`config.mk`:
```
export PLATFORM = asap7
export DESIGN_NAME = alu_issue_stage_flat
export DESIGN_NICKNAME = d
export VERILOG_FILES = /design/src/rtl/alu_issue_if.sv /design/src/rtl/alu_issue_stage.sv /design/src/flat_wrapper.sv
export SDC_FILE = /design/constraint.sdc
export NUM_CORES = 1
export LEC_CHECK = 0
export BUFFER_PORTS_ARGS = -buffer_cell BUFx2_ASAP7_75t_R
export CORE_ASPECT_RATIO = 0.5
export CORE_MARGIN = 1
export CORE_UTILIZATION = 46
export CORNER = BC
export CTS_CLUSTER_SIZE = 10
export DETAILED_ROUTE_END_ITERATION = 10
export PLACE_DENSITY = 0.78
export SKIP_LAST_GASP = 1
export SLEW_MARGIN = 20
export SYNTH_ARGS = -nofsm -noshare
export SYNTH_HDL_FRONTEND = slang
export SYNTH_SLANG_ARGS = --single-unit
```
`constraint.sdc`:
```
# times in ps, capacitances in fF
create_clock -name clk -period 161 [get_ports clk]
set_input_delay 8.05 -clock clk [delete_from_list [all_inputs] [get_ports clk]]
set_output_delay 8.05 -clock clk [all_outputs]
set_load 2 [all_outputs]
```
`src/rtl/alu_issue_if.sv`:
```
`timescale 1ns/1ps
// Issue/writeback handshake bundle for alu_issue_stage: upstream op channel and
// downstream result channel. out_zero/out_neg exist only when ALU_FLAGS_EN is defined.
interface alu_issue_if #(parameter int TAG_W = 5);
    logic             in_valid;
    logic             in_ready;
    logic [31:0]      in_a;
    logic [31:0]      in_b;
    logic [3:0]       in_op;
    logic [TAG_W-1:0] in_tag;
    logic             out_valid;
    logic             out_ready;
    logic [31:0]      out_result;
    logic [TAG_W-1:0] out_tag;
    logic             out_illegal;
`ifdef ALU_FLAGS_EN
    logic             out_zero;
    logic             out_neg;
`endif

`ifdef ALU_FLAGS_EN
    modport master (
        output in_valid, in_a, in_b, in_op, in_tag, out_ready,
        input  in_ready, out_valid, out_result, out_tag, out_illegal, out_zero, out_neg
    );
    modport slave (
        input  in_valid, in_a, in_b, in_op, in_tag, out_ready,
        output in_ready, out_valid, out_result, out_tag, out_illegal, out_zero, out_neg
    );
`else
    modport master (
        output in_valid, in_a, in_b, in_op, in_tag, out_ready,
        input  in_ready, out_valid, out_result, out_tag, out_illegal
    );
    modport slave (
        input  in_valid, in_a, in_b, in_op, in_tag, out_ready,
        output in_ready, out_valid, out_result, out_tag, out_illegal
    );
`endif
endinterface

```
`src/rtl/alu_issue_stage.sv`:
```
`timescale 1ns/1ps
// alu_issue_stage: two-stage valid/ready pipeline wrapped around the combinational 32-bit ALU.
// Optional macro ALU_FLAGS_EN adds registered out_zero/out_neg flags on the result channel.
module alu_issue_stage #(
    parameter int TAG_W = 5
) (
    input  logic        clk,
    input  logic        rst_n,
    input  logic        flush,
    alu_issue_if.slave  bus,
    output logic [31:0] alu_a,
    output logic [31:0] alu_b,
    output logic        alu_s3,
    output logic        alu_s2,
    output logic        alu_s1,
    output logic        alu_s0,
    input  logic [31:0] alu_c
);
    logic             vld_p1;
    logic             vld_p2;
    logic             ill_p1;
    logic [3:0]       sel_p1;
    logic [TAG_W-1:0] tag_p1;
    logic             adv1;
    logic             adv2;
    logic             push_p1;
    logic             cap_p2;

    // Only these selects make the ALU drive c; everything else would leave it floating.
    function automatic logic op_illegal(input logic [3:0] op);
        case (op)
            4'b0000, 4'b0001, 4'b1000, 4'b1001,
            4'b1010, 4'b1011, 4'b1100, 4'b1101, 4'b1110: return 1'b0;
            default:                                     return 1'b1;
        endcase
    endfunction

    assign adv2         = !vld_p2 || bus.out_ready;
    assign adv1         = !vld_p1 || adv2;
    assign bus.in_ready = adv1;
    assign push_p1      = bus.in_valid && adv1 && !flush;
    assign cap_p2       = adv2 && vld_p1 && !flush;

    assign {alu_s3, alu_s2, alu_s1, alu_s0} = sel_p1;
    assign bus.out_valid = vld_p2;

    // ---- stage 1: operand register feeding the ALU ----
    always_ff @(posedge clk or negedge rst_n) begin
        if (!rst_n) begin
            vld_p1 <= 1'b0;
            ill_p1 <= 1'b0;
            sel_p1 <= 4'b0000;
            tag_p1 <= '0;
            alu_a  <= 32'd0;
            alu_b  <= 32'd0;
        end else begin
            if (flush)
                vld_p1 <= 1'b0;
            else if (push_p1)
                vld_p1 <= 1'b1;
            else if (adv1)
                vld_p1 <= 1'b0;

            if (push_p1) begin
                alu_a  <= bus.in_a;
                alu_b  <= bus.in_b;
                tag_p1 <= bus.in_tag;
                ill_p1 <= op_illegal(bus.in_op);
                sel_p1 <= op_illegal(bus.in_op) ? 4'b0000 : bus.in_op;
            end
        end
    end

    // ---- stage 2: result register toward writeback ----
    always_ff @(posedge clk or negedge rst_n) begin
        if (!rst_n) begin
            vld_p2          <= 1'b0;
            bus.out_result  <= 32'd0;
            bus.out_tag     <= '0;
            bus.out_illegal <= 1'b0;
`ifdef ALU_FLAGS_EN
            bus.out_zero    <= 1'b0;
            bus.out_neg     <= 1'b0;
`endif
        end else begin
            if (flush)
                vld_p2 <= 1'b0;
            else if (cap_p2)
                vld_p2 <= 1'b1;
            else if (adv2)
                vld_p2 <= 1'b0;

            if (cap_p2) begin
                bus.out_result  <= ill_p1 ? 32'd0 : alu_c;
                bus.out_tag     <= tag_p1;
                bus.out_illegal <= ill_p1;
`ifdef ALU_FLAGS_EN
                bus.out_zero    <= ill_p1 ? 1'b1 : (alu_c == 32'd0);
                bus.out_neg     <= ill_p1 ? 1'b0 : alu_c[31];
`endif
            end
        end
    end
endmodule

```
`src/flat_wrapper.sv`:
```
// flat-port wrapper written by rule: the top's interface ports become plain ports
module alu_issue_stage_flat 
#(
    parameter int TAG_W = 5
)
  (clk, rst_n, flush, alu_a, alu_b, alu_s3, alu_s2, alu_s1, alu_s0, alu_c, bus_in_valid, bus_in_a, bus_in_b, bus_in_op, bus_in_tag, bus_out_ready, bus_in_ready, bus_out_valid, bus_out_result, bus_out_tag, bus_out_illegal);
  alu_issue_if #(.TAG_W(TAG_W)) bus_i ();
  input  logic clk;
  input  logic rst_n;
  input  logic flush;
  output logic [31:0] alu_a;
  output logic [31:0] alu_b;
  output logic alu_s3;
  output logic alu_s2;
  output logic alu_s1;
  output logic alu_s0;
  input  logic [31:0] alu_c;
  input wire logic [$bits(bus_i.in_valid)-1:0] bus_in_valid;
  input wire logic [$bits(bus_i.in_a)-1:0] bus_in_a;
  input wire logic [$bits(bus_i.in_b)-1:0] bus_in_b;
  input wire logic [$bits(bus_i.in_op)-1:0] bus_in_op;
  input wire logic [$bits(bus_i.in_tag)-1:0] bus_in_tag;
  input wire logic [$bits(bus_i.out_ready)-1:0] bus_out_ready;
  output wire logic [$bits(bus_i.in_ready)-1:0] bus_in_ready;
  output wire logic [$bits(bus_i.out_valid)-1:0] bus_out_valid;
  output wire logic [$bits(bus_i.out_result)-1:0] bus_out_result;
  output wire logic [$bits(bus_i.out_tag)-1:0] bus_out_tag;
  output wire logic [$bits(bus_i.out_illegal)-1:0] bus_out_illegal;
  assign bus_i.in_valid = bus_in_valid;
  assign bus_i.in_a = bus_in_a;
  assign bus_i.in_b = bus_in_b;
  assign bus_i.in_op = bus_in_op;
  assign bus_i.in_tag = bus_in_tag;
  assign bus_i.out_ready = bus_out_ready;
  assign bus_in_ready = bus_i.in_ready;
  assign bus_out_valid = bus_i.out_valid;
  assign bus_out_result = bus_i.out_result;
  assign bus_out_tag = bus_i.out_tag;
  assign bus_out_illegal = bus_i.out_illegal;
  alu_issue_stage #(.TAG_W(TAG_W)) u_core (.clk(clk), .rst_n(rst_n), .flush(flush), .bus(bus_i), .alu_a(alu_a), .alu_b(alu_b), .alu_s3(alu_s3), .alu_s2(alu_s2), .alu_s1(alu_s1), .alu_s0(alu_s0), .alu_c(alu_c));
endmodule
```
==> impl_results.md, run 1 <==
- FFs w/ async S/R, synth: 100%
- Largest net degree at the start of global routing: 34
- Most used flip-flop cell after synthesis: DFFASRHQNx1
- Worst-Margin Slew: 73.2 ps
- Iter 0 DRT Violations: 218
- Final Skew: between 3 and 4 ps
- Worst vdd ir: approximately 11 mV
- Distinct cells, synth: 24
- M3 Wirelength: 1.45 mm
- Global-route wire length before repair: about 3.6 mm
- Worst Hold Depth: 4
- Worst Setup Slack, final: -18.7 ps
- Post-Route Utilization: roughly 80%
- Clk root buf: BUFx4
- Clock H-tree levels: 4
- Status: finished, violations left
- Worst-case reg-to-reg path depth: 5
- GR Util All Layers: around 13%
- Wl on M2: 765 um
- Syn Inst Count: 518
- Cell count after placement: 889
- Synthesized area per cell: about 0.15 um2
- Startpoint Class: flip-flop
- Post-DP HPWL: 1.36 mm
- Clock buffer depth: 2
- CTS Buf Count: 17
- Worst setup EP type: flip-flop
- Core area: 161 um2
- Post-route DRC: 0
- Die height: 11.1 um
- Seq/Total Area, Yosys: approximately 57%
- Grt total ovfl: 0
- Hold Path Class: in -> reg
- Share of layout cells above drive strength 1: 53.9%
- RD Place Congestion: 0.536
- Final Max Slew Viols: 0
- Register bit total from synthesis: ~110
- Insertion delay to the later sink of the worst-skew pair: 60 ps
- Highest clock rate: 5560 MHz
- DP Area: a little under 100 um2
- Vias in the first global route: approximately 7,300
- Most common cell after layout, fill and taps aside: BUFx2
- Fin. Hold Viols: 0
- Max cap viols: 0
- Wire per inst: 2.25 um
- CTS sink count: between 100 and 150
- PwrDens: 26,200 nW/um2
- Wire length on M4: around 440 um
- Violated checks: negative setup slack
- Critical path data required time: about 210 ps
- 1st-pass router iterations: 6
- Die ar.: 223 um2
- Starting density of the core: 47.1%
- Endpoints failing setup: 76
- Commonest cells after routing, fill and taps aside: BUFx2 (543), INVx1 (116), DFFASRHQNx1 (114), TIEHIx1 (114), AND4x1 (101)
- Non-Filler Instances: around 1,300
- Fin crit share: 112%
- Syn-to-layout area delta: 72.0%
- Routed vias/inst: 6.78
- Area contributors post-synth: DFFASRHQNx1 (57%), AND4x1 (14%), AO21x1 (11%)
- Post-route ant nets: 0
- Crit path time final: 180 ps
- FP Rows: 33
- Slew HR: 77.1%
- Routed wire length: around 2.9 mm
- Synth Cell Area: approximately 76 um2
- CTS tree: built
- Worst Path Arrival: roughly 220 ps
- Final Cell Area: 130 um2
- RSZ-0062 raised after global routing: true
- Area leader, netlist: DFFASRHQNx1
- YS warnings: 1
- Inserted Diodes: 0
- WS Path Type: reg -> reg
- Clock transition at the registers of the reported paths: 11 ps
- Total power draw: 3.42 mW
- I/O pin count: 218
- Vias: 8,598
- Die W: between 20 and 25 um
- I/O Buffers: 217
- Worst-path maximum fanout: 6
- Total Nets Final: ~1,300
- Leak: 69.6 nW
- Share of the synthesized area in the top cell type: 57.0%
## flip-flops by register name, indices dropped and copies added, names as in the netlist
| signal | cells |
|---|---|
| u_core.alu_a | 32 |
| u_core.alu_b | 32 |
| u_core.ill_p1 | 1 |
| u_core.bus.out_tag | 5 |
| u_core.vld_p1 | 1 |
| u_core.tag_p1 | 5 |
| u_core.bus.out_valid | 1 |
| u_core.sel_p1 | 4 |
| u_core.bus.out_illegal | 1 |
| u_core.bus.out_result | 32 |
## power breakdown
| group | leakage [nW] | switching, mW | internal, mW |
|---|---|---|---|
| clock network | 4.93 | 0.464 | 0.856 |
| registers | 12.8 | 0.0544 | 1.03 |
| logic | 51.8 | 0.503 | 0.507 |
| total | 69.6 | 1.02 | 2.40 |
## repair_timing
action	in CTS	in global routing
hold buffers	189	134
resized for setup	25	15
gates cloned	12	5
setup buffers	6	5
endpoints found under the hold margin	130	107
setup endpoints to repair	47	114
pin swaps	28	18
## per-layer routing
layer  vias up  share of wire, %  global-route usage, %
M4         230                15                   3.92
M6           0             0.035                      0
M2        4324                27                   26.1
M1        2973                 -                      -
M5           4               7.1                   5.41
M3        1067                51                   27.7
M7           -                 0                      0
## final cells by class
type                            instances  area (um2)
Timing Repair Buffer                  585        45.7
Tie cell                              114        4.99
Clock inverter                          6       0.481
Inverter                              117        5.13
Sequential cell                       114        43.2
Fill cell                             537        30.8
Multi-Input combinational cell        241        24.0
Clock buffer                           26        4.91
Tap cell                               66        1.92
## critical path, cell delays in order (launching register included)
cell         delay (ps)
DFFASRHQNx1          45
OR3x2                34
BUFx6f               20
NAND3x2              22
BUFx3                24
AO21x1               16
## worst paths after layout
path	start	to	slack, ps
worst max register to register	u_core.vld_p1	u_core.alu_b[12]	-19
min in group asynchronous	rst_n	u_core.bus.out_result[12]	5
worst max-delay path	u_core.vld_p1	u_core.alu_b[12]	-19
worst min register to register	u_core.tag_p1[1]	u_core.bus.out_tag[1]	46
max in group asynchronous	rst_n	u_core.bus.out_result[10]	123
worst min-delay path	bus_in_valid	u_core.sel_p1[2]	0.3
## synth_stat cells, types with 2 or more instances
library cell and n:
NOR2x1 2, AOI21x1 2, DFFASRHQNx1 114, AND4x1 101, BUFx4f 4, OA21x2 7, BUFx6f 8, AND2x2 2
NAND2x1 3, AO21x1 96, INVx1 117, AND5x1 3, BUFx3 3, AO21x2 14, BUFx2 32, NAND3x1 2
## cell families after synthesis
| logic type | share of synthesized area [%] |
|---|---|
| adders and majority gates | 0.173 |
| AOI/OAI and AO/OA | 14.8 |
| and+or+nand+nor | 15.6 |
| other | 0.0577 |
| buffers and inverters | 12.3 |
| DFF | 57.0 |
## metrics by stage
stage          setup WS, ps  hold slack [ps]  setup TNS (ps)
4_1_cts               -12.7            -28.8            -678
6_report              -18.7            0.292           -1103
3_3_place_gp         -0.873             20.6          -0.873
5_1_grt               -19.2            -2.23           -1184
2_1_floorplan        0.0414            -8.85               0
3_5_place_dp         -0.348             20.8          -0.669
No activity file was read; power rests on OpenSTA's default activity.
==> run 2, diff against run 1 <==
==> constraint.sdc (replaced) <==
# times in ps, capacitances in fF
create_clock -name clk -period 161 [get_ports clk]
set_input_delay 8.05 -clock clk [delete_from_list [all_inputs] [get_ports clk]]
set_output_delay 8.05 -clock clk [all_outputs]
set_load 5 [all_outputs]
==> run 2 against run 1 <==
  * The flow still finishes with violations (negative setup slack)
  * Combinational power up 18%
  * Fmax shrank 1.1%
  * Non-clock buffer count up 4
  * Clock power hardly changed
==> impl_results.md, run 2 (synthesized netlist as in run 1, its figures left out) <==
- Status: finished, violations left
- Violated checks: negative setup slack
- Insertion delay to the later sink of the worst-skew pair: 59 ps (about the same)
- Wire per inst: 2.26 um (+0.21%)
- Core area: 161 um2 (unchanged)
- Total Nets Final: 1,304 (+0.31%)
- Die W: 20.2 um (unchanged)
- Worst path slowest cell: DFFASRHQNx1
- Share of layout cells above drive strength 1: 54.2% (+0.24 points)
- Slew HR: 78.2% (+1.1 points)
- Endpoints failing setup: 87 (+14%)
- Die ar.: 223 um2 (unchanged)
- Leading registers by flop count: u_core.alu_a (32), u_core.alu_b (32), u_core.bus.out_result (32)
- Worst vdd ir: 9.94 mV (-11%)
- Inserted Diodes: 0 (unchanged)
- Vias in the first global route: 7,331 (+0.38%)
- RSZ-0062 raised after global routing: true
- Highest clock rate: 5500 MHz (-1.1%)
- I/O pin count: 218 (unchanged)
- Starting density of the core: 47.1% (unchanged)
- PwrDens: 27,400 nW/um2 (+4.6%)
- Startpoint Class: flip-flop
- Die height: 11.1 um (unchanged)
- Iter 0 DRT Violations: 274 (+26%)
- Max cap viols: 0 (unchanged)
- Routed vias/inst: 6.81 (+0.46%)
- Leak: 70.9 nW (+1.9%)
- Vias: 8,665 (+0.78%)
- Syn-to-layout area delta: 73.0%
- M3 Wirelength: 1.44 mm (-0.90%)
- Critical path data required time: 205 ps (about the same)
- Clock H-tree levels: 4 (unchanged)
- Fin. Hold Viols: 0 (unchanged)
- Commonest cells after routing, fill and taps aside: BUFx2 (543), INVx1 (116), DFFASRHQNx1 (114), TIEHIx1 (114), AND4x1 (101)
- Largest delay share family, worst path: simple AND/OR/NAND/NOR gates
- Worst path cell trace: OR3x2 -> BUFx6f -> NAND3x2 -> BUFx6f -> AO21x1
- Fin crit share: 113% (+1.3 points)
- CTS sink count: 114 (unchanged)
- Worst path max stage delay: 45 ps (about the same)
- Wire length on M4: 428 um (-2.7%)
- Clock transition at the registers of the reported paths: 11 ps (about the same)
- GR Util All Layers: 12.7% (-0.14 points)
- Worst setup EP type: flip-flop
- Worst Setup Slack, final: -20.8 ps (-2.05 ps)
- Post-route ant nets: 0 (unchanged)
- Most common cell after layout, fill and taps aside: BUFx2
- Worst-Margin Slew: 69.8 ps (-3.39 ps)
- Global-route wire length before repair: 3.61 mm (-0.77%)
- Hold Path Class: in -> async
- Wl on M2: 810 um (+5.9%)
- Non-Filler Instances: 1,273 (+0.32%)
- Worst-path maximum fanout: 12 (+6)
- Largest net degree at the start of global routing: 34 (unchanged)
- CTS Buf Count: 17 (unchanged)
- Post-DP HPWL: 1.36 mm (unchanged)
- I/O Buffers: 217 (unchanged)
- WP buf/inv: 2 (unchanged)
- FP Rows: 33 (unchanged)
- Clk root buf: BUFx4
- Hold_ws: 2.16 ps (+1.86 ps)
- WS Path Type: reg -> reg
- Grt total ovfl: 0 (unchanged)
- Clock buffer depth: 2 (unchanged)
- Post-route DRC: 0 (unchanged)
- Crit path time final: 182 ps (+2.05 ps)
- DP Area: 97.5 um2 (unchanged)
- Cell count after placement: 889 (unchanged)
- Final Max Slew Viols: 0 (unchanged)
- Most used cell, CP: BUFx6f
- Final Skew: 2.34 ps (-0.904 ps)
- Worst Path Arrival: 226 ps (about the same)
- CTS tree: built
- Post-Route Utilization: 81.4% (+0.48 points)
- RD Place Congestion: 0.536 (unchanged)
- Final Cell Area: 131 um2 (+0.59%)
- Routed wire length: 2.87 mm (+0.52%)
- 1st-pass router iterations: 4 (-2)
==> run 2: path summary, 6_finish.rpt <==
path	startpoint	slack, ps	cells after the start	to
hold / removal	rst_n	2	5	u_core.bus.out_result[13]
setup reg to reg	u_core.bus.out_valid	-21	5	u_core.alu_b[11]
max in group asynchronous	rst_n	125	5	u_core.bus.out_result[2]
min in group clk	bus_in_a[25]	4	6	u_core.alu_a[25]
setup / recovery	u_core.bus.out_valid	-21	5	u_core.alu_b[11]
hold reg to reg	u_core.tag_p1[1]	47	2	u_core.bus.out_tag[1]
==> run 2: repair_timing <==
item                       CTS  global route
gates cloned                12             6
hold endpoints to repair   130           107
hold buffers               189           135
gates resized for setup     28            16
setup buffers                6             6
setup endpoints to repair   47           114
pin swaps                   28            20
==> run 2: metal layers <==
layer	part of all wire, %	global-route usage (%)
M2	28	25.9
M3	50	27.3
M4	15	3.81
M5	6.9	5.56
M6	0	0
M7	0	0
==> run 2: tightest hold or removal path: cells and delay by family <==
| kind | cells | cell delay (ps) |
|---|---|---|
| buffers and inverters | 5 | 74 |
==> run 2: report_power, final <==
group          switching [mW]  internal [mW]  total (mW)
clock network           0.464          0.856        1.32
registers              0.0534           1.03        1.09
logic                   0.674          0.515        1.19
total                    1.19           2.40        3.59
==> run 2: through the flow <==
step | setup TNS, ps | setup WS [ps] | total power, mW
floorplan | 0 | 0.0414 | 1.74
global placement | -0.873 | -0.873 | 2.03
detailed placement | -0.669 | -0.348 | 2.04
CTS | -703 | -13.1 | 3.47
global route | -1232 | -21.5 | 3.67
finish | -1165 | -20.8 | 3.59
==> run 2: layout make-up <==
| cell class | instances | area (um2) |
|---|---|---|
| sequential | 114 | 43.2 |
| clock inverter | 6 | 0.481 |
| fill | 528 | 30.0 |
| tap | 66 | 1.92 |
| inverter | 117 | 5.13 |
| timing repair buffer | 589 | 46.4 |
| tie | 114 | 4.99 |
| multi-input combinational | 241 | 24.2 |
| clock buffer | 26 | 4.91 |
